<file path="src/rtl/v3a_fifo_rr_controller.sv">
// Round-robin write-port arbiter and occupancy tracker for a v3a_SyncFifo.
// The FIFO itself has no full/empty logic; this block is the only thing that
// keeps it from overflowing or underflowing. Grant is combinational off the
// current round-robin start index, and count tracks the FIFO occupancy.

module v3a_fifo_rr_controller #(
  parameter int unsigned p_num_reqs    = 4,
  parameter int unsigned p_num_entries = 8,
  parameter int unsigned p_bit_width   = 32,
  localparam int unsigned CW = $clog2(p_num_entries) + 1,
  localparam int unsigned GW = (p_num_reqs > 1) ? $clog2(p_num_reqs) : 1
) (
  input  logic                              clk,
  input  logic                              reset,
  input  logic [p_num_reqs*p_bit_width-1:0] req_msg,
  input  logic [p_num_reqs-1:0]             req_val,
  output logic [p_num_reqs-1:0]             req_rdy,
  output logic                              fifo_write_en,
  output logic [p_bit_width-1:0]            fifo_write_msg,
  output logic                              fifo_read_adv,
  output logic                              deq_val,
  input  logic                              deq_rdy,
  output logic [CW-1:0]                     count,
  output logic                              full,
  output logic                              empty,
  output logic [GW-1:0]                     grant_id
);

  localparam logic [CW-1:0] MaxCount = CW'(p_num_entries);
  localparam logic [GW-1:0] LastReq  = GW'(p_num_reqs - 1);

  logic [CW-1:0]          count_q, count_d;
  logic [GW-1:0]          prio_q, prio_d;
  logic [GW-1:0]          winner;
  logic                   found;
  int unsigned            cand;
  logic                   space;
  logic                   enq;
  logic                   deq;
  logic [p_bit_width-1:0] winner_msg;

  // Rotating-priority scan: first valid requester at or after prio_q wins.
  always_comb begin
    winner = '0;
    found  = 1'b0;
    cand   = 0;
    for (int unsigned k = 0; k < p_num_reqs; k++) begin
      cand = 32'(prio_q) + k;
      if (cand >= p_num_reqs) begin
        cand = cand - p_num_reqs;
      end
      for (int unsigned i = 0; i < p_num_reqs; i++) begin
        if (!found && (cand == i) && req_val[i]) begin
          found  = 1'b1;
          winner = GW'(i);
        end
      end
    end
  end

  // Mux the winner's message slice with constant part-selects only.
  always_comb begin
    winner_msg = '0;
    for (int unsigned i = 0; i < p_num_reqs; i++) begin
      if (winner == GW'(i)) begin
        winner_msg = req_msg[i*p_bit_width +: p_bit_width];
      end
    end
  end

  // Handshake decode. Everything is forced quiet while reset is held low, so
  // the producers and the FIFO see no activity even though reset is async.
  always_comb begin
    space = (count_q < MaxCount);
    // Enqueue never looks at deq_rdy: a full FIFO blocks even if it pops now.
    enq   = reset && space && found;
    deq   = reset && (count_q != '0) && deq_rdy;

    req_rdy = '0;
    for (int unsigned i = 0; i < p_num_reqs; i++) begin
      req_rdy[i] = enq && (winner == GW'(i));
    end

    fifo_write_en  = enq;
    fifo_write_msg = enq ? winner_msg : '0;
    fifo_read_adv  = deq;
    deq_val        = reset && (count_q != '0);
    grant_id       = enq ? winner : '0;

    count = count_q;
    full  = (count_q == MaxCount);
    empty = (count_q == '0);
  end

  // Next-state: occupancy and round-robin pointer.
  always_comb begin
    count_d = count_q + CW'(enq) - CW'(deq);
    prio_d  = prio_q;
    if (enq) begin
      prio_d = (winner == LastReq) ? '0 : winner + GW'(1);
    end
  end

  // State registers; async clear keeps count aligned with the FIFO pointers.
  always_ff @(posedge clk or negedge reset) begin
    if (!reset) begin
      count_q <= '0;
      prio_q  <= '0;
    end else begin
      count_q <= count_d;
      prio_q  <= prio_d;
    end
  end

endmodule

</file>
<file path="config.mk">
export PLATFORM = ihp-sg13g2
export DESIGN_NAME = v3a_fifo_rr_controller
export DESIGN_NICKNAME = d
export VERILOG_FILES = /design/src/rtl/v3a_fifo_rr_controller.sv
export SDC_FILE = /design/constraint.sdc
export NUM_CORES = 1
export LEC_CHECK = 0
export BUFFER_PORTS_ARGS = -buffer_cell sg13g2_buf_2
export CORE_ASPECT_RATIO = 1.4
export CORE_MARGIN = 25
export CORE_UTILIZATION = 36
export CTS_CLUSTER_SIZE = 6
export DETAILED_ROUTE_END_ITERATION = 8
export GPL_ROUTABILITY_DRIVEN = 0
export GPL_TIMING_DRIVEN = 0
export HOLD_SLACK_MARGIN = 0.05
export PLACE_DENSITY = 0.9
export SYNTH_ARGS = -nofsm -noshare
export SYNTH_HDL_FRONTEND = slang
export SYNTH_SLANG_ARGS = --single-unit
</file>
<file path="constraint.sdc">
create_clock -name clk -period 1.8 [get_ports clk]
set_input_delay 0.54 -clock clk [delete_from_list [all_inputs] [get_ports clk]]
set_output_delay 0.54 -clock clk [all_outputs]
set_load 0.005 [all_outputs]
</file>
# Word-level counts from Yosys, hierarchy flattened

Cells that the tools add are included.

Register bits after elaboration: 6
Output and inout bits: 47
Word-level logic and storage cells: 136

Add/subtract/negate cells: 10
Magnitude comparators: 5
Equal/unequal tests: 16
Multiplexer cells: 42
Reductions and logical operators: 61

Operators with widths:

| cell                                                              | count |
|---|---|
| 2-to-1 mux 32 bit                                                 | 9 |
| == test 32 x 2 -> 1 bit, second input constant                    | 8 |
| == test 32 x 1 -> 1 bit, second input constant                    | 4 |
| logical NOT 32 bit                                                | 4 |
| logical AND 1 bit                                                 | 39 |
| 2-to-1 mux 2 bit                                                  | 16 |
| 2-to-1 mux 1 bit                                                  | 17 |
| logical NOT 1 bit                                                 | 15 |
| subtractor 3 x 3 -> 4 bit, second input constant                  | 3 |
| greater-or-equal comparator 3 bit, second input constant          | 3 |
| adder 2 x 2 -> 3 bit, second input constant                       | 2 |
| adder 4 x 1 -> 4 bit                                              | 1 |
| == test 2 bit, second input constant                              | 2 |
| == test 4 bit, second input constant                              | 1 |
| logical NOT 4 bit                                                 | 1 |
| less-than comparator 4 bit, second input constant                 | 1 |
| nonzero test 4 bit                                                | 1 |
| subtractor 2 x 3 -> 4 bit, second input constant                  | 1 |
| subtractor 4 x 1 -> 4 bit                                         | 1 |
| adder 2 x 1 -> 3 bit, second input constant                       | 1 |
| greater-or-equal comparator 2 x 3 -> 1 bit, second input constant | 1 |
| adder 2 x 1 -> 2 bit, second input constant                       | 1 |
| == test 2 x 1 -> 1 bit, second input constant                     | 1 |
| logical NOT 2 bit                                                 | 1 |

# Logic depth before layout (Yosys ltp)

Gate-level depths: netlist of run 1.

Word-level depth: 71
Mapped depth: 8
Gate-level depth less buffers: 6

# Worst setup path before layout of run 1

OpenSTA, ideal clock, no wires.

Path type: input port to output port
Start point: in req_val[1]
End point: out fifo_write_msg[10]
Arrival time: 1.250 ns
Data required time: 1.260 ns
Slack: 0.010 ns
Stages: 7
Cell sequence: buf_16 > nand2b_1 > a21oi_2 > nor3_2 > buf_8 > a22oi_1 > o21ai_1

Word-level cells in the longest chain between the ends: 64
Elaborated cells on any way between the ends: 83

Ends and longest elaborated chain:

| what                            | line | text |
|---|---|---|
| start: declaration              | 16   | `input logic [p_num_reqs-1:0] req_val,` |
| logical AND 1 bit               | 53   | `if (!found && (cand == i) && req_val[i]) begin` |
| 2-to-1 mux 1 bit                | 53   |  |
| logical NOT 1 bit               | 53   |  |
| logical AND 1 bit (2 in series) | 53   |  |
| 2-to-1 mux 1 bit                | 53   |  |
| logical NOT 1 bit               | 53   |  |
| logical AND 1 bit (2 in series) | 53   |  |
| 2-to-1 mux 1 bit                | 53   |  |
| [41 not listed]                 | --   |  |
| logical AND 1 bit (2 in series) | 53   |  |
| 2-to-1 mux 1 bit                | 53   |  |
| logical NOT 1 bit               | 53   |  |
| logical AND 1 bit (2 in series) | 53   |  |
| 2-to-1 mux 2 bit                | 53   |  |
| logical NOT 2 bit               | 65   | `if (winner == GW'(i)) begin` |
| 2-to-1 mux 32 bit (4 in series) | 65   |  |
| 2-to-1 mux 32 bit (*)           | 85   | `fifo_write_msg = enq ? winner_msg : '0;` |
| end: declaration                | 19   | `output logic [p_bit_width-1:0] fifo_write_msg,` |

Mark *: on every way between the ends. The rest lies on a longest branch, timed or not.

# Worst setup path in the final report of run 1

Start point: in req_val[1]
End point: out fifo_write_msg[12]

Same word-level chain as after synthesis.

==> results.toml, run 1 <==
[outcome]
run_status = "finished, violations left"
violations = "negative setup slack"

[drt]
drt_iter0_drc = 372
routed_wl_um = 17500
dr.pass1.iters = 5
wl_per_cell_um = 33.7
drc_errors = 0
ant_nets = 0
vias = 3303
via_per_inst = 6.35

[job]
drv_cap = 0

[critical_path]
slowest_delay_ps = 130
cp.arrival_ps = 1590
worstRegToRegCells = 21
path_delay_family = "buffers and inverters"
slowest_stage = "nor2b_1"
cp-end-kind = "output port"
crit_start = "req_val[1]"
cp.depth = 11
path_buf_inv = 6
cp-start-kind = "primary input"
worstPathCellList = "buf_16 > buf_16 > nor2_1 > a221oi_1 > nor2b_1 > buf_8 > buf_1 > buf_1 > a22oi_1 > o21ai_1 > buf_2"
timing.rr.start = "prio_q[1]"
path_max_fanout = 8
crit_type = "primary input to output port"
worstPathRequired_ps = 1260

[power_and_ir_drop]
irDropWorstVdd_v = 0.00309
pwr_density_cell_mw_per_mm2 = 326
p_leak_nw = 167
power_mw = 2.06

[synthesis]
synth_top_area_share_pct = 24.9
synth-seq-cells = 6
avgSynthCellArea_sq_um = 11.0
synth_area_leader_cell = "a22oi_1"
ys.flop_type = "dfrbpq_1"
yosysUniqueCellTypes = 28
synth_cells = 258
yosysWarnings = 1
synthesis.area_sq_mm = 0.00283
synthTopCellsByArea = "a22oi_1 (25%), o21ai_1 (12%), nor3_1 (12%)"
syn_nets = 393
ys_seq_area_share_pct = 10.4

[die]
die-area_sq_mm = 0.0194
tap_cells = 0
num_io_pins = 182
placementRows = 27
die_w_um = 125
core_sq_mm = 0.00759
die_h_um = 155
start_util_pct = 37.3

[timing]
fin_crit_sh_pct = 118
maxSlewHeadroom_pct = 88.2
fin_skew_ps = 7.33
worst_slew_pin_slew_ps = 296
finalSetupTns_ps = -9730
slew_violations = 0
final-hold-violation-count = 0
rsz0062_at_grt = "true"
period_minus_slack_ps = 2130
final.setup.worst_slack_ps = -329
drv_fanout = 0
fmax_ghz = 0.470
setup_viol = 38

[clocking]
root_buffer = "buf_4"
cts_tree = "built"
cts.sinks = 6
htreeDepth = 1
insertion_delay_ps = 170
clockBufferDepth = 2
cts_hold_buf = 0
numCtsBuffers = 3
path_clk_slew_ps = 40

[placed_design]
dp.cells = 463
dp_hpwl_um = 12400
place_area_sq_mm = 0.00464
io_buffers = 179

[final_layout]
n_antenna_cell = 0
fin_nets = 657
n_fill_cell = 294
fin_area_sq_mm = 0.00632
drive_gt1_share_pct = 53.1
fin_cells = 520
post-route-util_pct = 83.3
area_growth_pct = 123

[global_routing]
grt_pass1_wl_um = 22800
antenna_found_initial = 0
grt_overflow = 0
grt_usage_pct = 10.8
grt_pass1_vias = 2897
grt_max_degree = 9

[min_path]
hold_class = "register to register"
hold_depth = 1
hp-start = "count[1]"
[worst register-to-register path, stage delays in order, from the launching register on]
cell and delay (ps):
dfrbpq_1 210, buf_8 90, buf_2 110, o21ai_1 90
buf_1 110, buf_1 70, buf_1 60, buf_1 60
buf_1 80, buf_1 80, buf_1 70, buf_2 80
buf_2 70, buf_1 70, buf_1 80, buf_1 80
buf_1 70, buf_1 70, buf_1 70, o21ai_1 70
and2_1 100, a22oi_1 110
[final cells by class]
cell class | count | area, sq um | share of cell area [%]
repair buffers | 259 | 3120 | 49.4
inverters | 37 | 214 | 3.39
multi-input cells | 188 | 1980 | 31.4
plain buffers | 27 | 666 | 10.5
flip-flops and latches | 6 | 294 | 4.65
clock buffers | 3 | 43.5 | 0.689
[worst paths after layout]
kind | endpoint | slack [ps]
setup / recovery | fifo_write_msg[12] | -330
hold / removal | count[1] | 380
setup reg to reg | prio_q[1] | -250
hold reg to reg | count[1] | 380
max in group asynchronous | count[0] | 1040
min in group asynchronous | prio_q[1] | 630
[registers in the layout, summed over array words and instances, names as in the netlist]
| register | flops |
|---|---|
| count | 4 |
| prio_q | 2 |
[Yosys cell counts, types with 2 or more instances]
cell	count
a21o_1	2
dfrbpq_1	6
buf_16	2
buf_2	11
xnor2_1	2
nor2_1	4
buf_4	3
nand2b_1	4
and2_1	4
nor2b_1	7
a21oi_2	5
a22oi_1	65
nand2_1	6
buf_8	7
nor3_1	36
a221oi_1	3
o21ai_1	37
a21oi_1	6
buf_1	4
inv_1	36
[power breakdown]
| part | internal, mW | switching, mW | total [mW] |
|---|---|---|---|
| registers | 0.263 | 0.0582 | 0.321 |
| clock network | 0.0610 | 0.0462 | 0.107 |
| logic | 0.937 | 0.696 | 1.63 |
[placed cells by master (no fill, tap or decap), types with 2 or more instances in the layout]
master and count:
a21o_1 2, a21oi_1 6, a21oi_2 5, a221oi_1 3, a22oi_1 65, and2_1 4, buf_1 37, buf_16 21
buf_2 190, buf_4 9, buf_8 32, dfrbpq_1 6, inv_1 36, nand2_1 3, nand2_2 3, nand2b_1 4
nor2_1 4, nor2b_1 7, nor3_1 26, nor3_2 11, o21ai_1 37, xnor2_1 2
[metal layers]
metal	global-route usage, %	wire (um)	vias to the layer above	share of wire [%]
Metal3	13.7	6280	229	36
Metal4	0.746	1710	4	9.8
Metal1	-	-	1480	-
Metal2	31.0	9530	1590	54
Metal5	0	19	-	0.11
[timing repair]
item	4_1_cts	5_1_grt
endpoints found under the setup margin	39	40
gates resized for setup	106	38
endpoints found under the hold margin	0	0
setup buffers	45	17
pin swaps	30	27
[stage by stage]
step                hold WS, ps  setup WS [ps]
global route                397           -375
detailed placement          315           -754
floorplan                   294           9.55
global placement            321           -394
finish                      382           -329
CTS                         326           -241
[cells by family (layout without fill, tap and decap cells)]
group	count (synthesis)	after routing	synth area share, %
AO/OA/AOI/OAI	118	118	43.7
AND/OR/NAND/NOR	68	68	22.4
buffers and inverters	64	326	22.5
flip-flops	6	6	10.4
XOR/XNOR	2	2	1.03
No activity file was read; power rests on OpenSTA's default activity.
==> run 2, diff against run 1 <==
CORE_UTILIZATION = 43   (was 36)
PLACE_DENSITY = 0.95   (was 0.9)
clock period = 2.5 ns   (was 1.8 ns; I/O delays follow)
==> run 2 against run 1 <==
The flow still finishes with violations (negative setup slack). Sequential share of layout area up 0.43 points. Wire length down 1.6%. Die area down 11%. Flip-flop and latch count unchanged. Setup slack better by 200 ps. Worst hold slack worse by 20 ps. Count of clock-buffer cells in the layout unchanged. Highest routed layer unchanged. Via count up 2.6%. Register-to-register slack better by 640 ps. Global-route usage up 0.76 points. Largest cell class unchanged.
==> results.toml, run 2 (same netlist as run 1, synthesis figures left out) <==
[timing]
rsz0062_at_grt = "true"
fin_skew_ps = 0.389
maxSlewHeadroom_pct = 90.2
setup_viol = 27
final.setup.worst_slack_ps = -127
fmax_ghz = 0.381
worst_slew_pin_slew_ps = 245
period_minus_slack_ps = 2630
fin_crit_sh_pct = 105
final-hold-violation-count = 0
drv_fanout = 0
holdWs_ps = 362
finalSetupTns_ps = -2030
slew_violations = 0

[drt]
vias = 3390
drc_errors = 0
drt_iter0_drc = 455
dr_wl_metal3_um = 6350
dr.pass1.iters = 5
ant_nets = 0
routed_wl_um = 17300
wl_per_cell_um = 33.4
wl_metal4_um = 2450
wl_metal2_um = 8430
via_per_inst = 6.56

[final_layout]
fin_nets = 654
layout_commonest_cell = "buf_2"
most-common-layout-cells = "buf_2 (192), a22oi_1 (65), buf_1 (44)"
post-route-util_pct = 90.6
drive_gt1_share_pct = 50.9
fin_area_sq_mm = 0.00579
n_fill_cell = 181
area_growth_pct = 105
fin_cells = 517
largest_register_ffs = 4
n_antenna_cell = 0

[outcome]
run_status = "finished, violations left"
violations = "negative setup slack"

[clocking]
cts_hold_buf = 0
cts.sinks = 6
htreeDepth = 1
insertion_delay_ps = 160
path_clk_slew_ps = 30
numCtsBuffers = 3
clockBufferDepth = 2
cts_tree = "built"
root_buffer = "buf_4"

[critical_path]
cp-start-kind = "primary input"
crit_type = "primary input to output port"
path_max_fanout = 8
worstPathRequired_ps = 1750
cp.arrival_ps = 1880
cp-end-kind = "output port"

[placed_design]
dp.cells = 463
dp_hpwl_um = 12200
io_buffers = 179
place_area_sq_mm = 0.00464
dp_slack_ps = -467

[power_and_ir_drop]
pwr_density_cell_mw_per_mm2 = 226
irDropWorstVdd_v = 0.00486
p_leak_nw = 120
power_mw = 1.31

[die]
die_h_um = 146
start_util_pct = 44.3
die_w_um = 119
num_io_pins = 182
die-area_sq_mm = 0.0173
placementRows = 25
core_sq_mm = 0.00640
tap_cells = 0

[global_routing]
grt_pass1_vias = 2853
antenna_found_initial = 0
grt_pass1_wl_um = 21600
grt_max_degree = 9
grt_overflow = 0
grt_usage_pct = 11.5

[min_path]
hold_class = "register to register"

[job]
drv_cap = 0
run 2: repair_timing:
action                     4_1_cts  5_1_grt
gates cloned                     0        0
pin swaps                       11       28
setup buffers                   47       13
setup endpoints to repair       38       33
gates resized for setup         62       43
run 2: path summary, 6_finish.rpt:
| path | start | end | slack, ps | depth (start not counted) |
|---|---|---|---|---|
| hold reg to reg | count[2] | count[2] | 360 | 1 |
| max in group asynchronous | reset | prio_q[1] | 1440 | 3 |
| setup / recovery | req_val[1] | fifo_write_msg[15] | -130 | 11 |
| min in group asynchronous | reset | prio_q[0] | 750 | 1 |
| setup reg to reg | prio_q[1] | prio_q[1] | 390 | 23 |
| hold / removal | count[2] | count[2] | 360 | 1 |
run 2: layer usage:
layer   share of wire (%)  vias up  track usage, %
Metal3                 37      380            14.9
Metal4                 14        6            1.56
Metal1                  -     1478               -
Metal2                 49     1526            31.9
Metal5               0.12        -               0
run 2: area by class of cell:
type	instances	area [sq um]	share of cell area, %
Buffer	27	519	8.96
Timing Repair Buffer	256	2770	47.7
Multi-Input combinational cell	188	1960	33.9
Sequential cell	6	294	5.08
Clock buffer	3	43.5	0.752
Inverter	37	207	3.57
run 2: worst max-delay path: stages:
cell and delay, ps:
buf_16 60, buf_4 100, nor2_1 110, a221oi_1 130, nor2b_1 90, buf_4 140
buf_8 80, buf_4 100, a22oi_1 80, o21ai_1 120, buf_2 110
run 2: power breakdown:
part / total [mW] / switching [mW] / internal (mW)
sequential: 0.229 / 0.0389 / 0.190
clock: 0.0652 / 0.0216 / 0.0436
combinational: 1.01 / 0.472 / 0.543
total: 1.31 / 0.532 / 0.776
==> run 3, diff against run 2 <==
CORE_MARGIN = 24   (was 25)
CORE_UTILIZATION = 36   (was 43)
MAX_ROUTING_LAYER = Metal4   (was not set)
PLACE_DENSITY = 0.91   (was 0.95)
clock period = 2.16 ns   (was 2.5 ns; I/O delays follow)
==> run 3 against run 2 <==
Highest routed layer is now Metal4. Core utilization fell by 12 points. Sequential share of layout area fell by 0.17 points. Power rose by 15%. Combinational power is 15% higher. Count of clock-buffer cells in the layout stayed put. Setup slack lost 58 ps. Register-to-register slack improved by 560 ps. Clock skew about the same. First-iteration DRC count down 39%. Non-clock buffer count is 18 lower. The flow still finishes with violations (negative setup slack). Critical endpoint is now fifo_write_msg[11].
==> results.toml, run 3 (same netlist as run 1, synthesis figures left out) <==
[die]
core_sq_mm = 0.00764
die_h_um = 153
num_io_pins = 182
tap_cells = 0
die_w_um = 123
die-area_sq_mm = 0.0188
placementRows = 27
start_util_pct = 37.0

[global_routing]
grt_usage_pct = 14.3
grt_pass1_wl_um = 21300
grt_overflow = 0
grt_pass1_vias = 2795
antenna_found_initial = 0
grt_max_degree = 9

[min_path]
hold_class = "register to register"
hold_depth = 1

[critical_path]
r2r-end = "count[2]"
cp-start-kind = "primary input"
crit_start = "req_val[0]"
timing.rr.start = "count[3]"
rrSetupSlack_ps = 950
worstPathRequired_ps = 1510
cp-end-kind = "output port"
critPathCapture = "fifo_write_msg[11]"
cp.arrival_ps = 1700
worstRegToRegCells = 8
path_max_fanout = 8
crit_type = "primary input to output port"

[timing]
final.setup.worst_slack_ps = -184
drv_fanout = 0
worst_slew_pin_slew_ps = 239
rsz0062_at_grt = "true"
setup_viol = 33
period_minus_slack_ps = 2340
maxSlewHeadroom_pct = 90.5
final-hold-violation-count = 0
slew_violations = 0
fin_crit_sh_pct = 109
fmax_ghz = 0.427
fin_skew_ps = 0.450

[final_layout]
n_fill_cell = 337
fin_cells = 499
multi_input_area_sq_mm = 0.00200
most-common-layout-cells = "buf_2 (185), a22oi_1 (65), buf_8 (38)"
n_antenna_cell = 0
fin_area_sq_mm = 0.00599
area_growth_pct = 112
layout_commonest_cell = "buf_2"
post-route-util_pct = 78.4
regArea_sq_um = 294
largest_register_ffs = 4
drive_gt1_share_pct = 54.5
fin_nets = 636

[drt]
via_per_inst = 6.02
dr_wl_metal3_um = 6220
wl_per_cell_um = 31.0
wl_metal4_um = 911
wl_metal2_um = 8340
ant_nets = 0
routed_wl_um = 15500
dr.pass1.iters = 4
drt_iter0_drc = 276
vias = 3006
drc_errors = 0

[outcome]
run_status = "finished, violations left"
violations = "negative setup slack"

[clocking]
htreeDepth = 1
cts_hold_buf = 0
numCtsBuffers = 3
cts_tree = "built"
cts.sinks = 6
root_buffer = "buf_4"
insertion_delay_ps = 160
path_clk_slew_ps = 30
clockBufferDepth = 2

[placed_design]
place_area_sq_mm = 0.00464
io_buffers = 179
dp.cells = 463
dp_hpwl_um = 12100

[power_and_ir_drop]
irDropWorstVdd_v = 0.00243
pwr_density_cell_mw_per_mm2 = 252
p_leak_nw = 180

[job]
drv_cap = 0
## run 3: changes by cell type in the layout (fill, tap and decap cells not counted), sizes merged
cell / delta
buf: -18
## run 3: through the flow
stage / power [mW] / setup WS, ps / hold slack (ps) / setup TNS [ps]
2_1_floorplan: 0.718 / 154 / 294 / 0
3_3_place_gp: 0.973 / -261 / 317 / -7370
3_5_place_dp: 1.05 / -617 / 317 / -18830
4_1_cts: 1.39 / -95.1 / 342 / -2040
5_1_grt: 1.60 / -221 / 378 / -5190
6_report: 1.51 / -184 / 366 / -3140
## run 3: how the worst min path moves through the flow
stage	startpoint	end	slack (ps)
floorplan	count[2]	count[2]	290
global placement	count[2]	count[2]	320
detailed placement	count[2]	count[2]	320
CTS	count[2]	count[2]	340
global route	count[2]	count[2]	380
finish	count[2]	count[2]	370
## run 3: area by class of cell
type / instances / share of cell area (%)
plain buffers: 26 / 9.35
clock buffers: 3 / 0.726
inverters: 37 / 3.45
multi-input cells: 188 / 33.4
flip-flops and latches: 6 / 4.90
repair buffers: 239 / 48.2
## run 3: worst max-delay path: stages
cell and delay (ps):
buf_16 60, o21ai_1 150, nand2_1 100, a21oi_2 140
buf_2 120, buf_8 80, buf_16 70, a22oi_1 60
o21ai_1 130, buf_2 120
## run 3: layer usage
layer / global-route usage (%) / part of all wire [%]
Metal2: 28.7 / 54
Metal5: - / 0
Metal3: 14.1 / 40
Metal4: 0.148 / 5.9
## run 3: what timing repair did
item                                    4_1_cts  5_1_grt
gates resized for setup                     107       28
setup buffers                                25       11
endpoints found under the setup margin       39       36
pin swaps                                    22       25
## run 3: report_power, final
part / total [mW] / switching (mW) / internal [mW]
combinational: 1.16 / 0.509 / 0.656
clock: 0.0768 / 0.0262 / 0.0505
sequential: 0.266 / 0.0467 / 0.220
